===== src/rtl/egress_cpl_rdresp.sv =====
// Register-read completer: queues decoded MRd requests and answers each with a
// 1-DW CplD TLP (header beat, then DW2 + data beat) on a 64-bit egress stream.
module egress_cpl_rdresp #(
    parameter int unsigned PEND_DEPTH = 4,
    parameter int unsigned DATA_WIDTH = 64,
    parameter int unsigned KEEP_WIDTH = 8
) (
    input  logic                  clk,
    input  logic                  rst_n,
    input  logic [15:0]           completer_id,
    input  logic                  rd_req,
    input  logic [9:0]            rd_tdest,
    input  logic [15:0]           rd_req_id,
    input  logic [7:0]            rd_tag,
    input  logic [2:0]            rd_tc,
    input  logic [1:0]            rd_attr,
    input  logic [6:0]            rd_laddr,
    output logic                  pend_full,
    input  logic [31:0]           rd_dat,
    input  logic                  rd_dat_valid,
    output logic                  rd_dat_rdy,
    output logic [DATA_WIDTH-1:0] cpl_data,
    output logic [KEEP_WIDTH-1:0] cpl_keep,
    output logic                  cpl_last,
    output logic                  cpl_valid,
    input  logic                  cpl_rdy,
    output logic                  err_ovf,
    output logic                  err_orphan
);

    localparam int unsigned PTR_W = $clog2(PEND_DEPTH);
    localparam int unsigned CNT_W = PTR_W + 1;

    typedef struct packed {
        logic [9:0]  tdest;
        logic [15:0] req_id;
        logic [7:0]  tag;
        logic [2:0]  tc;
        logic [1:0]  attr;
        logic [6:0]  laddr;
    } pend_t;

    typedef enum logic [1:0] {
        IDLE = 2'd0,
        HDR  = 2'd1,
        DATA = 2'd2
    } state_t;

    pend_t                  pend_q [PEND_DEPTH];
    logic [PTR_W-1:0]       wr_ptr;
    logic [PTR_W-1:0]       rd_ptr;
    logic [CNT_W-1:0]       count;
    logic [CNT_W-1:0]       count_nxt;
    state_t                 state;
    state_t                 state_nxt;
    logic                   push;
    logic                   pop;
    logic                   accept;
    logic                   rdy_nxt;
    logic                   orphan_nxt;
    logic [15:0]            cur_req_id;
    logic [7:0]             cur_tag;
    logic [6:0]             cur_laddr;
    logic [31:0]            cur_dat;
    logic [31:0]            dw0_head;
    logic [31:0]            dw1;
    logic [31:0]            dw2_cur;
    logic [DATA_WIDTH-1:0]  data_nxt;
    logic [KEEP_WIDTH-1:0]  keep_nxt;
    logic                   valid_nxt;
    logic                   last_nxt;

    // Queue bookkeeping; a request seen while full is dropped.
    always_comb begin
        push       = rd_req && (count != CNT_W'(PEND_DEPTH));
        accept     = rd_dat_valid && rd_dat_rdy;
        orphan_nxt = rd_dat_valid && (count == '0);
        count_nxt  = count + CNT_W'(push) - CNT_W'(pop);
        rdy_nxt    = (state_nxt == IDLE) && (count_nxt != '0);
    end

    // Header dwords: DW0/DW1 come from the queue head at accept, DW2 from the latched entry.
    always_comb begin
        dw0_head = {3'b010, 5'b01010, 1'b0, pend_q[rd_ptr].tc, 1'b0, 1'b0, 1'b0, 1'b0,
                    1'b0, 1'b0, pend_q[rd_ptr].attr, 2'b00, 10'd1};
        dw1      = {completer_id, 3'b000, 1'b0, 12'd4};
        dw2_cur  = {cur_req_id, cur_tag, 1'b0, cur_laddr};
    end

    // Next-state and next-output logic; beats hold while the sink stalls.
    always_comb begin
        state_nxt = state;
        pop       = 1'b0;
        valid_nxt = cpl_valid;
        last_nxt  = cpl_last;
        data_nxt  = cpl_data;
        keep_nxt  = cpl_keep;
        case (state)
            IDLE: begin
                if (accept) begin
                    state_nxt = HDR;
                    pop       = 1'b1;
                    valid_nxt = 1'b1;
                    last_nxt  = 1'b0;
                    keep_nxt  = '1;
                    data_nxt  = DATA_WIDTH'({dw1, dw0_head});
                end
            end
            HDR: begin
                if (cpl_rdy) begin
                    state_nxt = DATA;
                    last_nxt  = 1'b1;
                    data_nxt  = DATA_WIDTH'({cur_dat, dw2_cur});
                end
            end
            DATA: begin
                if (cpl_rdy) begin
                    state_nxt = IDLE;
                    valid_nxt = 1'b0;
                    last_nxt  = 1'b0;
                    keep_nxt  = '0;
                    data_nxt  = '0;
                end
            end
            default: begin
                state_nxt = IDLE;
                valid_nxt = 1'b0;
                last_nxt  = 1'b0;
                keep_nxt  = '0;
                data_nxt  = '0;
            end
        endcase
    end

    always_ff @(posedge clk or negedge rst_n) begin
        if (!rst_n) begin
            state <= IDLE;
        end else begin
            state <= state_nxt;
        end
    end

    // Storage array carries no reset; validity is tracked by count.
    always_ff @(posedge clk) begin
        if (push) begin
            pend_q[wr_ptr] <= '{tdest: rd_tdest, req_id: rd_req_id, tag: rd_tag,
                                tc: rd_tc, attr: rd_attr, laddr: rd_laddr};
        end
    end

    always_ff @(posedge clk or negedge rst_n) begin
        if (!rst_n) begin
            wr_ptr     <= '0;
            rd_ptr     <= '0;
            count      <= '0;
            pend_full  <= 1'b0;
            rd_dat_rdy <= 1'b0;
            err_ovf    <= 1'b0;
            err_orphan <= 1'b0;
        end else begin
            if (push) begin
                wr_ptr <= wr_ptr + PTR_W'(1);
            end
            if (pop) begin
                rd_ptr <= rd_ptr + PTR_W'(1);
            end
            count      <= count_nxt;
            pend_full  <= (count_nxt == CNT_W'(PEND_DEPTH));
            rd_dat_rdy <= rdy_nxt;
            err_ovf    <= err_ovf | (rd_req && !push);
            err_orphan <= orphan_nxt;
        end
    end

    // Per-TLP context captured at the read-data handshake.
    always_ff @(posedge clk or negedge rst_n) begin
        if (!rst_n) begin
            cur_req_id <= '0;
            cur_tag    <= '0;
            cur_laddr  <= '0;
            cur_dat    <= '0;
        end else if (pop) begin
            cur_req_id <= pend_q[rd_ptr].req_id;
            cur_tag    <= pend_q[rd_ptr].tag;
            cur_laddr  <= pend_q[rd_ptr].laddr;
            cur_dat    <= rd_dat;
        end
    end

    always_ff @(posedge clk or negedge rst_n) begin
        if (!rst_n) begin
            cpl_valid <= 1'b0;
            cpl_last  <= 1'b0;
            cpl_keep  <= '0;
            cpl_data  <= '0;
        end else begin
            cpl_valid <= valid_nxt;
            cpl_last  <= last_nxt;
            cpl_keep  <= keep_nxt;
            cpl_data  <= data_nxt;
        end
    end

endmodule


===== config.mk =====
export PLATFORM = asap7
export DESIGN_NAME = egress_cpl_rdresp
export DESIGN_NICKNAME = d
export VERILOG_FILES = /design/src/rtl/egress_cpl_rdresp.sv
export SDC_FILE = /design/constraint.sdc
export NUM_CORES = 1
export LEC_CHECK = 0
export ABC_CLOCK_PERIOD_IN_PS = 1075
export BUFFER_PORTS_ARGS = -buffer_cell BUFx4_ASAP7_75t_R
export CAP_MARGIN = 10
export CELL_PAD_IN_SITES_DETAIL_PLACEMENT = 1
export CELL_PAD_IN_SITES_GLOBAL_PLACEMENT = 2
export CORE_ASPECT_RATIO = 1.2
export CORE_MARGIN = 1.2
export CORE_UTILIZATION = 42
export CORNER = TC
export CTS_CLUSTER_SIZE = 25
export DETAILED_ROUTE_END_ITERATION = 8
export PLACE_DENSITY_LB_ADDON = 0.1
export SLEW_MARGIN = 0
export SYNTH_ARGS = -nofsm -noshare
export SYNTH_HDL_FRONTEND = slang
export SYNTH_SLANG_ARGS = --single-unit

===== constraint.sdc =====
# times in ps, capacitances in fF
create_clock -name clk -period 1075 [get_ports clk]
set_input_delay 107.5 -clock clk [delete_from_list [all_inputs] [get_ports clk]]
set_output_delay 107.5 -clock clk [all_outputs]
set_load 5 [all_outputs]

===== asap7_excerpts/config.mk =====
# Some lines of asap7/config.mk
# A value set with ?= is a default, which the design's own settings replace.
export DONT_USE_CELLS          = *x1p*_ASAP7* *xp*_ASAP7*
export DONT_USE_CELLS          += SDF* ICG*
export MIN_ROUTING_LAYER       ?= M2
export MIN_CLK_ROUTING_LAYER   ?= M4
export MAX_ROUTING_LAYER       ?= M7

===== asap7_excerpts/tech.lef =====
# Some lines of asap7/lef/asap7_tech_1x_201209.lef
LAYER M1
  TYPE ROUTING ;
  DIRECTION VERTICAL ;
  PITCH 0.036 ;
  WIDTH 0.018 ;
END M1
LAYER M2
  TYPE ROUTING ;
  DIRECTION HORIZONTAL ;
  WIDTH 0.018 ;
  PITCH 0.045 0.036 ;
END M2
LAYER M3
  TYPE ROUTING ;
  DIRECTION VERTICAL ;
  PITCH 0.036 ;
  WIDTH 0.018 ;
END M3
LAYER M4
  TYPE ROUTING ;
  DIRECTION HORIZONTAL ;
  PITCH 0.048 ;
  WIDTH 0.024 ;
END M4
LAYER M5
  TYPE ROUTING ;
  DIRECTION VERTICAL ;
  PITCH 0.048 ;
  WIDTH 0.024 ;
END M5
LAYER M6
  TYPE ROUTING ;
  DIRECTION HORIZONTAL ;
  PITCH 0.064 ;
  WIDTH 0.032 ;
END M6
LAYER M7
  TYPE ROUTING ;
  DIRECTION VERTICAL ;
  PITCH 0.064 ;
  WIDTH 0.032 ;
  TYPE ROUTING ;
  DIRECTION VERTICAL ;
END M7
# Some lines of asap7/lef/asap7sc7p5t_28_R_1x_220121a.lef
SITE asap7sc7p5t
  CLASS CORE ;
  SIZE 0.054 BY 0.270 ;
END asap7sc7p5t

===== asap7_excerpts/setRC.tcl =====
# Some lines of asap7/setRC.tcl
# Resistance in kohm and capacitance in fF, per um of wire. Final timing uses extracted values instead.
set_layer_rc -layer M2 -resistance 4.62311E-02 -capacitance 1.84542E-01
set_layer_rc -layer M3 -resistance 3.63251E-02 -capacitance 1.53955E-01
set_layer_rc -layer M4 -resistance 2.03083E-02 -capacitance 1.89434E-01
set_layer_rc -layer M5 -resistance 1.93005E-02 -capacitance 1.71593E-01
set_layer_rc -layer M6 -resistance 1.18619E-02 -capacitance 1.76146E-01
set_layer_rc -layer M7 -resistance 1.25311E-02 -capacitance 1.47030E-01
set_wire_rc -signal -resistance 3.23151E-02 -capacitance 1.73323E-01
set_wire_rc -clock -resistance 5.13971E-02 -capacitance 1.44549E-01

===== asap7_excerpts/cells.lib =====
/* Excerpt of the cell library that the flow read, with its values unchanged. It holds, for a
   selection of cell families, the type with the most total area after synthesis of the first run.
   Some cells of the worst setup path after synthesis of the first run are included. Delay tables
   are given for some arcs of that path. Units and nominal conditions, the same in each file, are
   given once. Other cells, attributes and tables are omitted. */
/* asap7/lib/NLDM/asap7sc7p5t_AO_RVT_TT_nldm_211120.lib.gz */
library (asap7sc7p5t_AO_RVT_TT_nldm_211120) {
  delay_model : table_lookup;
  capacitive_load_unit (1,ff);
  leakage_power_unit : "1pW";
  time_unit : "1ps";
  voltage_unit : "1V";
  input_threshold_pct_fall : 50;
  input_threshold_pct_rise : 50;
  nom_temperature : 25;
  nom_voltage : 0.7;
  output_threshold_pct_fall : 50;
  output_threshold_pct_rise : 50;
  slew_lower_threshold_pct_fall : 10;
  slew_lower_threshold_pct_rise : 10;
  slew_upper_threshold_pct_fall : 90;
  slew_upper_threshold_pct_rise : 90;
  operating_conditions (PVT_0P7V_25C) {
    process : 1;
    temperature : 25;
    voltage : 0.7;
  }
  cell (AO21x1_ASAP7_75t_R) {
    area : 0.08748;
    leakage_power () {
      value : 121.333;
    }
    pin (Y) {
      direction : output;
      function : "(A1 * A2) + (B)";
    }
    pin (A1) {
      direction : input;
      capacitance : 0.556025;
    }
    pin (A2) {
      direction : input;
      capacitance : 0.57002;
    }
    pin (B) {
      direction : input;
      capacitance : 0.570737;
    }
  }
}
/* asap7/lib/NLDM/asap7sc7p5t_SEQ_RVT_TT_nldm_220123.lib */
library (asap7sc7p5t_SEQ_RVT_TT_nldm_220123) {
  cell (DFFASRHQNx1_ASAP7_75t_R) {
    area : 0.37908;
    leakage_power () {
      value : 288.555;
    }
    pin (QN) {
      direction : output;
      function : "IQN";
    }
    pin (CLK) {
      direction : input;
      capacitance : 0.462899;
    }
    pin (D) {
      direction : input;
      capacitance : 0.561679;
    }
    pin (RESETN) {
      direction : input;
      capacitance : 0.73979;
    }
    pin (SETN) {
      direction : input;
      capacitance : 1.07945;
    }
    ff (IQN,IQNN) {
      clear : "!SETN";
      clocked_on : "CLK";
      next_state : "!D";
      preset : "!RESETN";
    }
  }
}
/* asap7/lib/NLDM/asap7sc7p5t_SIMPLE_RVT_TT_nldm_211120.lib.gz */
library (asap7sc7p5t_SIMPLE_RVT_TT_nldm_211120) {
  lu_table_template (delay_template_7x7_x1) {
    variable_1 : input_net_transition;
    variable_2 : total_output_net_capacitance;
  }
  cell (AND4x1_ASAP7_75t_R) {
    area : 0.10206;
    pin (Y) {
      direction : output;
      function : "(A * B * C * D)";
      timing () {
        related_pin : "C";
        timing_sense : positive_unate;
        timing_type : combinational;
        cell_rise (delay_template_7x7_x1) {
          index_1 ("5, 10, 20, 40, 80, 160, 320");
          index_2 ("0.72, 1.44, 2.88, 5.76, 11.52, 23.04, 46.08");
          values ( \
            "29.1227, 33.2844, 40.2622, 52.5366, 75.6765, 121.208, 212.035", \
            "30.149, 34.2981, 41.2794, 53.57, 76.6978, 122.235, 213.059", \
            "31.9729, 36.1195, 43.0939, 55.3747, 78.5189, 124.06, 214.892", \
            "35.315, 39.5005, 46.5106, 58.8373, 81.9957, 127.555, 218.387", \
            "40.4174, 44.717, 51.9098, 64.4859, 87.8195, 133.384, 224.23", \
            "48.2409, 52.7504, 60.1525, 72.8485, 96.2897, 142.225, 233.187", \
            "58.9637, 63.9087, 71.7475, 84.7409, 108.339, 154.215, 245.122" \
          );
        }
      }
    }
    pin (A) {
      direction : input;
      capacitance : 0.59462;
    }
    pin (B) {
      direction : input;
      capacitance : 0.552521;
    }
    pin (C) {
      direction : input;
      capacitance : 0.549304;
    }
    pin (D) {
      direction : input;
      capacitance : 0.567779;
    }
  }
  cell (NAND2x1_ASAP7_75t_R) {
    area : 0.08748;
    leakage_power () {
      value : 91.2355;
    }
    pin (Y) {
      direction : output;
      function : "(!A) + (!B)";
    }
    pin (A) {
      direction : input;
      capacitance : 0.990183;
    }
    pin (B) {
      direction : input;
      capacitance : 0.990331;
    }
  }
  cell (NOR2x1_ASAP7_75t_R) {
    area : 0.08748;
    leakage_power () {
      value : 82.0628;
    }
    pin (Y) {
      direction : output;
      function : "(!A * !B)";
      timing () {
        related_pin : "B";
        timing_sense : negative_unate;
        timing_type : combinational;
        cell_fall (delay_template_7x7_x1) {
          index_1 ("5, 10, 20, 40, 80, 160, 320");
          index_2 ("0.72, 1.44, 2.88, 5.76, 11.52, 23.04, 46.08");
          values ( \
            "7.43746, 9.9339, 14.7059, 24.0768, 42.7838, 80.1094, 154.764", \
            "9.06089, 11.5417, 16.4448, 25.7787, 44.5342, 81.8424, 156.466", \
            "11.6821, 14.8341, 19.867, 29.299, 48.0189, 85.2409, 159.968", \
            "15.2783, 19.5744, 26.2043, 36.3938, 55.0684, 92.5107, 166.811", \
            "20.1884, 25.9605, 35.1044, 48.7026, 69.7167, 107.044, 181.205", \
            "26.9752, 34.8514, 47.2917, 66.0905, 94.0984, 135.964, 210.14", \
            "36.3657, 47.0843, 63.6853, 89.4632, 127.108, 184.665, 268.804" \
          );
        }
      }
    }
    pin (A) {
      direction : input;
      capacitance : 1.00136;
    }
    pin (B) {
      direction : input;
      capacitance : 1.01718;
    }
  }
}

Yosys cells after proc, flatten, opt, wreduce, memory -nomap -nowiden
Memories as Yosys holds them, arrays and structs flattened.
Index checks and enable logic that the tools add are counted.
- flip-flop bits (word level): 150
- bits in latches: 0
- bits in writable memories: 184
- bits in read-only memories: 0
- bits of input ports: 99
- output and inout port bits: 78
- word-level logic and storage cells: 63
- memories kept: 1
- memories (memory ; words ; width ; rd ports ; clocked after memory_dff ; wr ports ; line ; source):
    pend_q ; 4 ; 46 ; 1 ; 0 ; 1 ; 49 ; pend_t pend_q [PEND_DEPTH];
- $add $sub $neg: 4
- multipliers: 0
- divide/modulo/power cells: 0
- $lt $le $gt $ge: 0
- equality and inequality tests: 7
- shift-type cells: 0
- mux-type cells: 21
- bitwise operators: 2
- reduce and logical (&&, ||, !) cells: 12
- operator list (cell ; number):
    64-bit two-way mux ; 3
    64-bit case mux with 3 select lines ; 1
    8-bit case mux with 3 select lines ; 1
    8-bit two-way mux ; 2
    1-bit two-way mux ; 8
    2-bit two-way mux ; 3
    2-bit inequality test, second input constant ; 3
    1-bit case mux with 3 select lines ; 2
    2-bit case mux with 3 select lines ; 1
    3-bit AND reduction ; 2
    1-bit logical AND ; 5
    2-bit by 1-bit adder with 2-bit output, second input constant ; 2
    2-bit zero test ; 2
    3-bit by 1-bit adder with 3-bit output ; 1
    3-bit == test, second input constant ; 1
    3-bit zero test ; 1
    3-bit inequality test, second input constant ; 1
    3-bit nonzero test ; 1
    3-bit by 1-bit subtractor with 3-bit output ; 1
    2-bit by 1-bit == test with 1-bit output, second input constant ; 1
    2-bit == test, second input constant ; 1
    1-bit zero test ; 1
    1-bit inverter ; 1
    1-bit OR ; 1

Logic depth before layout (Yosys ltp)
Gate-level depths: netlist of the first run.
- depth in word-level cells: 6
- gate-level depth with buffers: 11
- mapped depth without buffers: 9

Worst setup path before layout of the first run
No wires, ideal clock.
- path kind: input to register
- start point: input rd_dat_valid
- end point: register rd_dat_rdy
- setup time: 28.5 ps
- data arrival time: 359.8 ps
- required time: 1046.5 ps
- path slack: 686.7 ps
- stages: 10
- buffers on the path: 3
- cell sequence: AND4x1 -> BUFx3 -> BUFx2 -> BUFx2 -> NAND2x1 -> FAx1 -> XNOR2x2 -> XNOR2x2 -> NOR2x1 -> AOI221x1
- word-level cells in the longest chain between the ends: 6
- elaborated cells between the ends (all ways): 9
- those cells by class: add/sub: 1; mux: 4; reduce/logical: 4
- ends and longest elaborated chain (element ; line ; source):
    from (decl) ; 20 ; input logic rd_dat_valid,
    1-bit logical AND ; 76 ; accept = rd_dat_valid && rd_dat_rdy;
    1-bit two-way mux ; 100 ; if (accept) begin
    1-bit two-way mux ; 98 ; case (state)
    3-bit by 1-bit subtractor with 3-bit output ; 78 ; count_nxt = count + CNT_W'(push) - CNT_W'(pop);
    via count_nxt[2] ; 53 ; logic [CNT_W-1:0] count_nxt;
    3-bit nonzero test ; 79 ; rdy_nxt = (state_nxt == IDLE) && (count_nxt != '0);
    1-bit logical AND ; 79 ;
    via rdy_nxt ; 59 ; logic rdy_nxt;
    to (signal assigned) ; 169 ; rd_dat_rdy <= rdy_nxt;
    to (decl) ; 21 ; output logic rd_dat_rdy,
The timed path passes the listed nets, and every way through them passes these cells.
A chain may end at the register's enable or synchronous reset.

Worst setup path in the final report of the first run
- start point: register state[0]
- end point: register cpl_data[27]
- word-level cells in the longest chain between the ends: 3
- elaborated cells between the ends (all ways): 8
- those cells by class: eq/ne: 5; mux: 1; reduce/logical: 2
- ends and longest elaborated chain (element ; line ; source):
    from (decl) ; 54 ; state_t state;
    from (signal assigned) ; 139 ; state <= state_nxt;
    2-bit by 1-bit == test with 1-bit output (tied with other cells) ; 98 ;
    2-bit inequality test (no source line) ; -- ;
    3-bit AND reduction (no source line) ; -- ;
    to (signal assigned) ; 200 ; cpl_data <= data_nxt;
    to (decl) ; 22 ; output logic [DATA_WIDTH-1:0] cpl_data,
Parallel ways exist; a longest one is shown, timed or not.

Cells and area after synthesis of the first run, for the excerpt's cell types
- instances and area (library cell ; number ; area (um^2)):
    DFFASRHQNx1 ; 141 ; 53.450
    AO21x1 ; 173 ; 15.134
    NAND2x1 ; 124 ; 10.848
    NOR2x1 ; 122 ; 10.673
    AND4x1 ; 2 ; 0.204
    other types (23) ; 707 ; 91.008
    total ; 1269 ; 181.317

Cell delays on the worst setup path before layout of the first run
No wires, ideal clock.
- path kind: input to register
- arrival at the input port: 107.5 ps
- arc by arc (library cell ; pins ; transitions ; input slew (ps) ; fanout ; load (fF) ; arc delay (ps)):
    AND4x1 ; C to Y ; rise to rise ; 0.0 ; 1 ; 0.63 ; 27.6
    BUFx3 ; A to Y ; rise to rise ; 14.8 ; 7 ; 4.15 ; 22.9
    BUFx2 ; A to Y ; rise to rise ; 16.5 ; 10 ; 4.56 ; 27.9
    BUFx2 ; A to Y ; rise to rise ; 23.9 ; 10 ; 6.12 ; 33.3
    NAND2x1 ; B to Y ; rise to fall ; 30.6 ; 1 ; 1.49 ; 15.3
    FAx1 ; CI to CON ; fall to rise ; 17.9 ; 1 ; 0.97 ; 24.5
    XNOR2x2 ; A to Y ; rise to fall ; 43.0 ; 1 ; 0.84 ; 42.2
    XNOR2x2 ; B to Y ; fall to rise ; 10.4 ; 3 ; 2.13 ; 31.4
    NOR2x1 ; B to Y ; rise to fall ; 16.1 ; 1 ; 0.84 ; 11.1
    AOI221x1 ; A2 to Y ; fall to rise ; 14.7 ; 1 ; 0.56 ; 16.0
- data arrival time: 359.8 ps
- required time: 1046.5 ps
- path slack: 686.7 ps

==> flow_summary.yaml, run 1 <==
outcome:
  status: "finished clean"
yosys:
  synth_comb_area_leader: "compound AO/OA/AOI/OAI gates"
  synth-compound-area-share_pct: 23.4
  synth_seq_cells: 285
  synth-xor-area-share_pct: 0.619
  ys_warn_count: 1
  synth_area_leaders: "DFFASRHQNx1, DFFHQNx1, AO21x1"
  synthesis.area_sq_um: 181
  synth_cell_types: 28
  seq_area_frac_synth_pct: 52.6
  syn_avg_cell_area_sq_um: 0.143
  synth_area_leader_cell: "DFFASRHQNx1"
  synthDominantCellAreaShare_pct: 29.5
  synthAdderAreaFrac_pct: 0.113
  synth-simple-area-share_pct: 15.2
  syn_inst: 1269
sta:
  maxSlewViolCount: 0
  worst_pin_slew_ps: 275
  hold_violations: 0
  fin_crit_ps: 442
  rsz0062_at_grt: "no"
  tns_ps: 0
  clock-skew-final_ps: 8.59
  slew_headroom_pct: 14.0
  fin_crit_sh_pct: 41.1
  hold_slack_ps: 45.0
  max_freq_mhz: 2260
  setup_viol: 0
cts:
  ctsResizeCount: 0
  cts-htree-levels: 1
  path_clk_slew_ps: 18
  insertion_delay_ps: 88
  cts.sinks: 285
  clock_path_buffers: 3
  clockRootBuffer: "BUFx8"
  cts-buffers-inserted: 17
  cts_tree: "done"
  cts_hold_buf: 0
  cts_setup_buffers: 0
run:
  max_cap_violations: 0
pwr:
  total_power_mw: 1.66
  p_leak_nw: 154
  peakVddDrop_v: 0.00284
  pwr_density_cell_mw_per_mm2: 7920
critical_path:
  cp_max_fo: 44
  path_buf_inv: 2
  cpPeakStageDelay_ps: 87
  cp_top_family: "compound AO/OA/AOI/OAI gates"
  worstPathArrival_ps: 519
  cp.required_ps: 1152
  worstPathCellList: "BUFx3 -> OR3x1 -> OA211x2 -> BUFx3 -> OA211x2 -> AO21x1"
  crit_type: "register to register"
  crit_slowest_cell: "OA211x2"
  end_kind: "register"
  start_kind: "register"
grt:
  grt_pass1_vias: 10600
  grt_pass1_wl_microns: 5810
  track_usage_pct: 8.22
  grt_max_degree: 101
  grt.overflow.total: 0
die:
  rows: 83
  ioPinCount: 177
  coreArea_sq_um: 424
  die_w_microns: 21.4
  die_h_microns: 25.2
  start_util_pct: 42.8
  dieArea_sq_um: 538
placement:
  post-place-cells: 1655
  io_buffers: 165
  place_congestion: 0.544
  place_hpwl_microns: 2350
drt:
  initialDrtViolationCount: 278
  wl_per_cell_microns: 2.20
  final_antenna_net_count: 0
  drt-total-wl_microns: 3710
  vias: 11300
  avgViaCountPerCell: 6.72
  dr_wl_m3_microns: 1690
  drt_pre_antenna_iters: 3
  wl_m4_microns: 229
  drc: 0
  drt-m2-wl_microns: 1700
layout:
  area_growth_pct: 15.7
  final_nets: 1608
  diodes: 0
  drive_gt1_share_pct: 26.8
  final_cell_count_no_fill: 1685
hold_path:
  hold_path_class: "primary input to register"
==> final timing paths <==
| kind | from | end | slack [ps] | cells past startpoint |
|---|---|---|---|---|
| setup / recovery | state[0]$_DFF_PN0_ | cpl_data[27]$_DFFE_PN0P_ | 633 | 6 |
| hold / removal | rd_dat_valid | err_orphan$_DFF_PN0_ | 45 | 2 |
| setup reg to reg | state[0]$_DFF_PN0_ | cpl_data[27]$_DFFE_PN0P_ | 633 | 6 |
| hold reg to reg | cur_tag[3]$_DFFE_PN0P_ | cpl_data[11]$_DFFE_PN0P_ | 54 | 1 |
| max in group asynchronous | rst_n | cpl_data[9]$_DFFE_PN0P_ | 844 | 2 |
| min in group asynchronous | rst_n | cpl_data[44]$_DFFE_PN0P_ | 49 | 1 |
==> stage by stage <==
| step | worst slack, ps | util (%) | instance area, sq um |
|---|---|---|---|
| detailed placement | 629 | 47.9 | 203 |
| floorplan | 687 | - | 187 |
| finish | 633 | 49.5 | 210 |
| CTS | 628 | 49.5 | 210 |
| global route | 620 | 49.5 | 210 |
| global placement | 626 | 47.9 | 203 |
==> worst reg2reg max path, stage delays in order, from the launching register on <==
cell and delay, ps:
DFFASRHQNx1 65, BUFx3 62, OR3x1 53, OA211x2 88, BUFx3 74, OA211x2 71
AO21x1 23
==> report_power, final <==
part           internal (mW)  switching (mW)
clock network          0.125           0.112
logic                  0.373           0.388
registers              0.557           0.107
==> per-layer routing <==
metal / share of wire (%) / up-vias / GRT usage [%]
M3: 46 / 415 / 15.9
M6: 0 / 0 / 0
M1: - / 4465 / -
M7: 0 / - / 0
M4: 6.2 / 80 / 1.61
M2: 46 / 6361 / 21.2
M5: 2.3 / 0 / 1.59
==> flip-flops by register name (all words and copies together) (netlist names), 2 cells and up <==
name        flops
rd_ptr          2
cur_laddr       7
cur_dat        32
count           3
pend_q        144
wr_ptr          2
cur_tag         8
cur_req_id     16
state           2
cpl_data       63
==> area by class of cell <==
class	instances	area (sq um)
Timing Repair Buffer	179	18.2
Fill cell	2756	214
Clock buffer	24	6.27
Sequential cell	285	95.4
Multi-Input combinational cell	728	71.3
Tap cell	166	4.84
Clock inverter	6	0.787
Inverter	155	6.81
Tie cell	142	6.21
==> cell usage after synthesis <==
master and instances:
OA21x2 74, INVx2 2, AND4x1 2, AO32x1 6
OAI21x1 3, AND2x2 35, AOI21x1 31, BUFx3 8
OAI22x1 38, AOI221x1 1, OR2x2 1, BUFx6f 3
BUFx4f 4, OA22x2 1, OA211x2 78, AND3x1 21
AO21x1 173, BUFx2 84, NAND2x1 124, TIEHIx1 1
NOR2x1 122, DFFASRHQNx1 141, DFFHQNx1 144, INVx1 153
OR3x1 10, TIELOx1 1, FAx1 1, XNOR2x2 7
==> cells in the final DEF, fill, tap and decap left out, types with 6 or more instances in the layout <==
cell,Yosys,routed
XNOR2x2,7,7
BUFx16f,0,14
BUFx3,8,12
OAI22x1,38,38
DFFASRHQNx1,141,141
AO32x1,6,6
TIEHIx1,1,141
OR3x1,10,10
AND2x2,35,35
NOR2x1,122,122
OA21x2,74,74
NAND2x1,124,124
AO21x1,173,173
AOI21x1,31,31
INVx1,153,153
OA211x2,78,78
AND3x1,21,21
DFFHQNx1,144,144
BUFx4,0,165
==> cell families after synthesis <==
group,Yosys count
AO/OA/AOI/OAI,405
XOR/XNOR,7
adder cells (fa/ha/maj),1
buffers and inverters,254
flip-flops,285
other,2
AND/OR/NAND/NOR,315
Power figures use the tool's default switching activity.
==> run 2, diff against run 1 <==
--- a/config.mk
+++ b/config.mk
@@ -5,14 +5,14 @@
 export SDC_FILE = /design/constraint.sdc
 export NUM_CORES = 1
 export LEC_CHECK = 0
-export ABC_CLOCK_PERIOD_IN_PS = 1075
+export ABC_CLOCK_PERIOD_IN_PS = 460
 export BUFFER_PORTS_ARGS = -buffer_cell BUFx4_ASAP7_75t_R
 export CAP_MARGIN = 10
 export CELL_PAD_IN_SITES_DETAIL_PLACEMENT = 1
 export CELL_PAD_IN_SITES_GLOBAL_PLACEMENT = 2
 export CORE_ASPECT_RATIO = 1.2
 export CORE_MARGIN = 1.2
-export CORE_UTILIZATION = 42
+export CORE_UTILIZATION = 39
 export CORNER = TC
 export CTS_CLUSTER_SIZE = 25
 export DETAILED_ROUTE_END_ITERATION = 8
==> constraint.sdc (replaced) <==
# times in ps, capacitances in fF
create_clock -name clk -period 460 [get_ports clk]
set_input_delay 46 -clock clk [delete_from_list [all_inputs] [get_ports clk]]
set_output_delay 46 -clock clk [all_outputs]
set_load 5 [all_outputs]
==> run 2 against run 1 <==
Worst setup slack worse by 530 ps. Register-to-register slack got worse by 530 ps. Cell count rose by 4.9%. Routed wire length increased by 4.2%. Fmax rose by 22%. Via count up 4.4%. Sequential share of layout area down 1.2 points.
==> flow_summary.yaml, run 2 (synthesis gave the netlist of run 1 again) <==
drt:
  drc: 0
  drt_pre_antenna_iters: 3
  vias: 11800
  wl_per_cell_microns: 2.19
  initialDrtViolationCount: 249
  final_antenna_net_count: 0
  avgViaCountPerCell: 6.68
  drt-total-wl_microns: 3860
pwr:
  pwr_density_cell_mw_per_mm2: 18000
  p_leak_nw: 159
  peakVddDrop_v: 0.00471
critical_path:
  cpPeakStageDelay_ps: 94
  path_buf_inv: 2
  end_kind: "register"
  cp.required_ps: 516
  start_kind: "register"
  cp_top_family: "compound AO/OA/AOI/OAI gates"
  crit_slowest_cell: "OA211x2"
  crit_type: "register to register"
  worstPathArrival_ps: 417
  cp_max_fo: 32
  worstPathCellList: "INVx2 -> OR3x1 -> OA211x2 -> BUFx3 -> OAI22x1"
layout:
  largest_register: "pend_q"
  final_cell_count_no_fill: 1768
  layout.area.seq_sq_um: 95.4
  area_growth_pct: 18.8
  final_nets: 1686
  n_fill_cell: 2921
  multi_input_area_sq_um: 71.3
  largest_reg_flops: 144
  fin_area_sq_um: 215
  reg_top3: "pend_q (144), cpl_data (63), cur_dat (32)"
  mostFrequentLayoutCell: "AO21x1"
  final_cell_mix: "AO21x1, BUFx4, INVx1"
  diodes: 0
  drive_gt1_share_pct: 30.3
cts:
  clockRootBuffer: "BUFx8"
  cts-buffers-inserted: 17
  clock_path_buffers: 3
  cts_setup_buffers: 0
  insertion_delay_ps: 86
  cts_tree: "done"
  cts-htree-levels: 1
  cts.sinks: 285
  path_clk_slew_ps: 16
die:
  start_util_pct: 39.8
  die_w_microns: 22.1
  rows: 86
  coreArea_sq_um: 455
  die_h_microns: 26.0
  dieArea_sq_um: 575
  ioPinCount: 177
placement:
  dpl-instance-area_sq_um: 204
  dp_slack_ps: 107
  place_congestion: 0.525
  io_buffers: 165
  post-place-cells: 1666
  place_hpwl_microns: 2450
sta:
  fin_crit_ps: 361
  clock-skew-final_ps: 8.28
  slew_headroom_pct: 21.7
  setup_viol: 0
  tns_ps: 0
  hold_slack_ps: 5.00
  worst_pin_slew_ps: 251
  fin_ws_ps: 98.7
  max_freq_mhz: 2770
  hold_violations: 0
  fin_crit_sh_pct: 78.5
  maxSlewViolCount: 0
  rsz0062_at_grt: "no"
grt:
  grt_pass1_wl_microns: 6060
  grt_max_degree: 100
  grt.overflow.total: 0
  track_usage_pct: 8.09
  grt_pass1_vias: 11200
outcome:
  status: "finished clean"
hold_path:
  hold_path_class: "primary input to async pin"
run:
  max_cap_violations: 0
[run 2: cell types whose count changed in the layout (fill, tap and decap cells not counted), sizes merged]
cell / before / now
CKINVDC: 1 / 0
INV: 160 / 159
BUF: 203 / 282
[run 2: worst reg2reg max path, stage delays in order (launching register included)]
cell         delay, ps
DFFASRHQNx1         70
INVx2               34
OR3x1               49
OA211x2             94
BUFx3               63
OAI22x1             24
[run 2: path summary, 6_finish.rpt]
path / startpoint / endpoint / slack [ps] / cells after the start
setup / recovery: state[0]$_DFF_PN0_ / cpl_data[33]$_DFFE_PN0P_ / 99 / 5
hold reg to reg: cur_tag[3]$_DFFE_PN0P_ / cpl_data[11]$_DFFE_PN0P_ / 53 / 1
hold / removal: rst_n / cpl_data[43]$_DFFE_PN0P_ / 5 / 3
max in group asynchronous: rst_n / cpl_data[37]$_DFFE_PN0P_ / 322 / 4
setup reg to reg: state[0]$_DFF_PN0_ / cpl_data[33]$_DFFE_PN0P_ / 99 / 5
min in group clk: rd_dat[2] / cur_dat[2]$_DFFE_PN0P_ / 6 / 3
[run 2: timing repair]
item / 4_1_cts / 5_1_grt
endpoints found under the hold margin: 237 / 0
resized for setup: 0 / 0
hold buffers: 73 / 0
[run 2: report_power, final]
part | internal (mW) | switching (mW)
clock network | 0.268 | 0.251
logic | 0.890 | 0.906
registers | 1.30 | 0.260
total | 2.46 | 1.42
[run 2: layer usage]
metal  GRT usage, %  wire length [microns]  up-vias
M1                -                      -     4620
M2             20.2                   1720     6706
M3             16.3                   1820      403
M4             1.46                    239       86
M5             1.47                     89        2
M6                0                      0        0
M7                0                      0        -
[run 2: area by class of cell]
cell class,instances,share of cell area (%)
Inverter,155,3.16
Multi-Input combinational cell,728,33.1
Sequential cell,285,44.3
Clock buffer,25,2.73
Tie cell,142,2.88
Tap cell,172,2.33
Timing Repair Buffer,257,11.4
Clock inverter,4,0.142
[run 2: per-stage QoR]
stage	utilization (%)	total power, mW
CTS	47.3	3.91
detailed placement	44.8	3.39
global placement	44.8	3.37
floorplan	-	3.10
global route	47.3	4.04
finish	47.3	3.88
==> run 3, diff against run 2 <==
--- a/config.mk
+++ b/config.mk
@@ -5,14 +5,15 @@
 export SDC_FILE = /design/constraint.sdc
 export NUM_CORES = 1
 export LEC_CHECK = 0
-export ABC_CLOCK_PERIOD_IN_PS = 460
+export ABC_AREA = 1
+export ABC_CLOCK_PERIOD_IN_PS = 320
 export BUFFER_PORTS_ARGS = -buffer_cell BUFx4_ASAP7_75t_R
 export CAP_MARGIN = 10
 export CELL_PAD_IN_SITES_DETAIL_PLACEMENT = 1
 export CELL_PAD_IN_SITES_GLOBAL_PLACEMENT = 2
 export CORE_ASPECT_RATIO = 1.2
 export CORE_MARGIN = 1.2
-export CORE_UTILIZATION = 39
+export CORE_UTILIZATION = 36
 export CORNER = TC
 export CTS_CLUSTER_SIZE = 25
 export DETAILED_ROUTE_END_ITERATION = 8
==> constraint.sdc (replaced) <==
# times in ps, capacitances in fF
create_clock -name clk -period 320 [get_ports clk]
set_input_delay 32 -clock clk [delete_from_list [all_inputs] [get_ports clk]]
set_output_delay 32 -clock clk [all_outputs]
set_load 5 [all_outputs]
==> run 3 against run 2 <==
Clock-buffer cell count fell by 2. Routed wire length grew 8.5%. Design area is 5.2% higher. Core utilization shrank 1.7 points. Combinational power increased by 54%. Global-route usage is essentially flat. First-iteration DRC count fell by 22%. Clock skew decreased by 0.14 ps. Worst setup slack got worse by 86 ps. Sequential power up 44%. Sequential share of layout area decreased by 2.2 points. Clock power rose by 43%.
==> flow_summary.yaml, run 3 <==
sta:
  hold_violations: 0
  slew_headroom_pct: 28.8
  fin_crit_sh_pct: 95.9
  rsz0062_at_grt: "no"
  clock-skew-final_ps: 8.13
  worst_pin_slew_ps: 228
  fin_crit_ps: 307
  fin_ws_ps: 13.0
  max_freq_mhz: 3260
  setup_viol: 0
  maxSlewViolCount: 0
  tns_ps: 0
die:
  coreArea_sq_um: 497
  ioPinCount: 177
  die_h_microns: 27.0
  start_util_pct: 36.5
  die_w_microns: 22.9
  rows: 90
  dieArea_sq_um: 619
cts:
  cts_tree: "done"
  ctsResizeCount: 0
  cts-buffers-inserted: 17
  clock_path_buffers: 3
  path_clk_slew_ps: 18
  cts.sinks: 285
  clockRootBuffer: "BUFx8"
  insertion_delay_ps: 87
  cts_setup_buffers: 0
  cts-htree-levels: 1
  cts_hold_buf: 171
grt:
  gr-usage-m4_pct: 1.48
  use_m2_pct: 20.5
  grt_pass1_wl_microns: 6520
  grt_max_degree: 115
  track_usage_pct: 8.07
  busiest_layer: "M2"
  grt_pass1_vias: 11800
  use_m3_pct: 15.9
  grt.overflow.total: 0
hold_path:
  hold_end: "pend_q[1][20]$_DFFE_PP_"
  hold_path_class: "primary input to register"
  hold_depth: 4
  min_from: "rd_req_id[0]"
critical_path:
  worstPathCellList: "NAND2x1 -> OAI21x1 -> BUFx3 -> NOR2x2 -> NAND2x2 -> BUFx6f -> NAND2x1 -> OA21x2"
  cp_max_fo: 18
  worstPathArrival_ps: 379
  r2r_end: "pend_q[3][5]$_DFFE_PP_"
  r2r_setup_slack_ps: 13
  cp_top_family: "simple AND/OR/NAND/NOR gates"
  reg2reg_depth: 8
  path_buf_inv: 2
  end_kind: "register"
  cp.required_ps: 392
  crit_type: "register to register"
  r2r_start: "count[1]$_DFF_PN0_"
  start_kind: "register"
  crit_slowest_cell: "DFFASRHQNx1"
  cpMostUsedCell: "NAND2x1"
  cpPeakStageDelay_ps: 74
yosys:
  synth_cell_types: 28
  syn_avg_cell_area_sq_um: 0.143
  async_reset_ff_share_pct: 49.5
  ys_warn_count: 1
  synth_area_leaders: "DFFASRHQNx1, DFFHQNx1, AO21x1"
  seq_area_frac_synth_pct: 52.5
  synth_seq_cells: 285
  synthesis.area_sq_um: 182
  synth-main-ff-cell: "DFFHQNx1"
  syn_inst: 1275
  synthTopCellsByCount: "AO21x1, NOR2x1, INVx1, DFFHQNx1, DFFASRHQNx1"
  synthDominantCellAreaShare_pct: 29.4
  yosysMostFrequentCell: "AO21x1"
  synth_area_leader_cell: "DFFASRHQNx1"
pwr:
  pwr_density_cell_mw_per_mm2: 25400
  peakVddDrop_v: 0.00798
  p_leak_nw: 168
drt:
  drt_pre_antenna_iters: 3
  drt-total-wl_microns: 4190
  avgViaCountPerCell: 6.47
  final_antenna_net_count: 0
  initialDrtViolationCount: 194
  drc: 0
  vias: 12400
  wl_per_cell_microns: 2.18
layout:
  final_nets: 1829
  diodes: 0
  final_cell_mix: "AO21x1, NOR2x1, BUFx2"
  area_growth_pct: 24.7
  reg_top3: "pend_q (144), cpl_data (63), cur_dat (32)"
  mostFrequentLayoutCell: "AO21x1"
  largest_reg_flops: 144
  largest_register: "pend_q"
  postLayoutCoreUtil_pct: 45.6
  drive_gt1_share_pct: 29.7
  n_fill_cell: 3212
placement:
  io_buffers: 165
  place_congestion: 0.522
  place_hpwl_microns: 2700
  dp_slack_ps: 13.8
outcome:
  status: "finished clean"
run:
  max_cap_violations: 0
-- run 3: logic make-up after synthesis --
kind of cell / synth area share (%)
AO/OA/AOI/OAI: 23.1
AND/OR/NAND/NOR: 15.3
flip-flops: 52.5
buffers and inverters: 8.27
XOR/XNOR: 0.618
other: 0.0481
adder cells (fa/ha/maj): 0.112
-- run 3: per-stage QoR --
step | instance area [sq um] | power (mW) | hold slack [ps] | cells
floorplan | 188 | 4.50 | 10.8 | 1415
global placement | 208 | 5.02 | 51.0 | 1715
detailed placement | 208 | 5.04 | 50.1 | 1715
CTS | 226 | 5.82 | 0.233 | 1916
global route | 227 | 6.00 | 0.250 | 1920
finish | 227 | 5.76 | 4.37 | 1920
-- run 3: area by class of cell --
cell class / count / area [sq um] / share of cell area, %
Multi-Input combinational cell: 734 / 71.2 / 31.4
Tie cell: 142 / 6.21 / 2.74
Sequential cell: 285 / 95.4 / 42.1
Clock inverter: 7 / 0.583 / 0.257
Inverter: 165 / 7.41 / 3.27
Clock buffer: 23 / 5.54 / 2.44
Timing Repair Buffer: 384 / 35.0 / 15.4
Tap cell: 180 / 5.25 / 2.32
-- run 3: per-layer routing --
| layer | vias to the layer above | wire, microns |
|---|---|---|
| M1 | 4884 | - |
| M2 | 6989 | 1910 |
| M3 | 453 | 1940 |
| M4 | 97 | 236 |
| M5 | 0 | 103 |
| M6 | 0 | 0 |
| M7 | - | 0 |
-- run 3: worst max-delay path by stage --
stage,cells after the start,startpoint,endpoint
finish,8,count[1]$_DFF_PN0_,pend_q[3][5]$_DFFE_PP_
detailed placement,10,count[1]$_DFF_PN0_,rd_dat_rdy$_DFF_PN0_
global route,10,count[1]$_DFF_PN0_,rd_dat_rdy$_DFF_PN0_
floorplan,11,state[0]$_DFF_PN0_,rd_dat_rdy$_DFF_PN0_
CTS,9,count[1]$_DFF_PN0_,pend_full$_DFF_PN0_
global placement,10,count[1]$_DFF_PN0_,rd_dat_rdy$_DFF_PN0_
-- run 3: worst reg2reg max path, delay by kind of cell (launching register included) --
| family | cells | stage delay [ps] |
|---|---|---|
| compound gates | 2 | 40 |
| buf+inv | 2 | 66 |
| flops | 1 | 74 |
| simple gates | 4 | 111 |
-- run 3: power by group --
part / internal [mW] / switching [mW]
Sequential: 1.89 / 0.364
Clock: 0.367 / 0.374
Combinational: 1.32 / 1.45
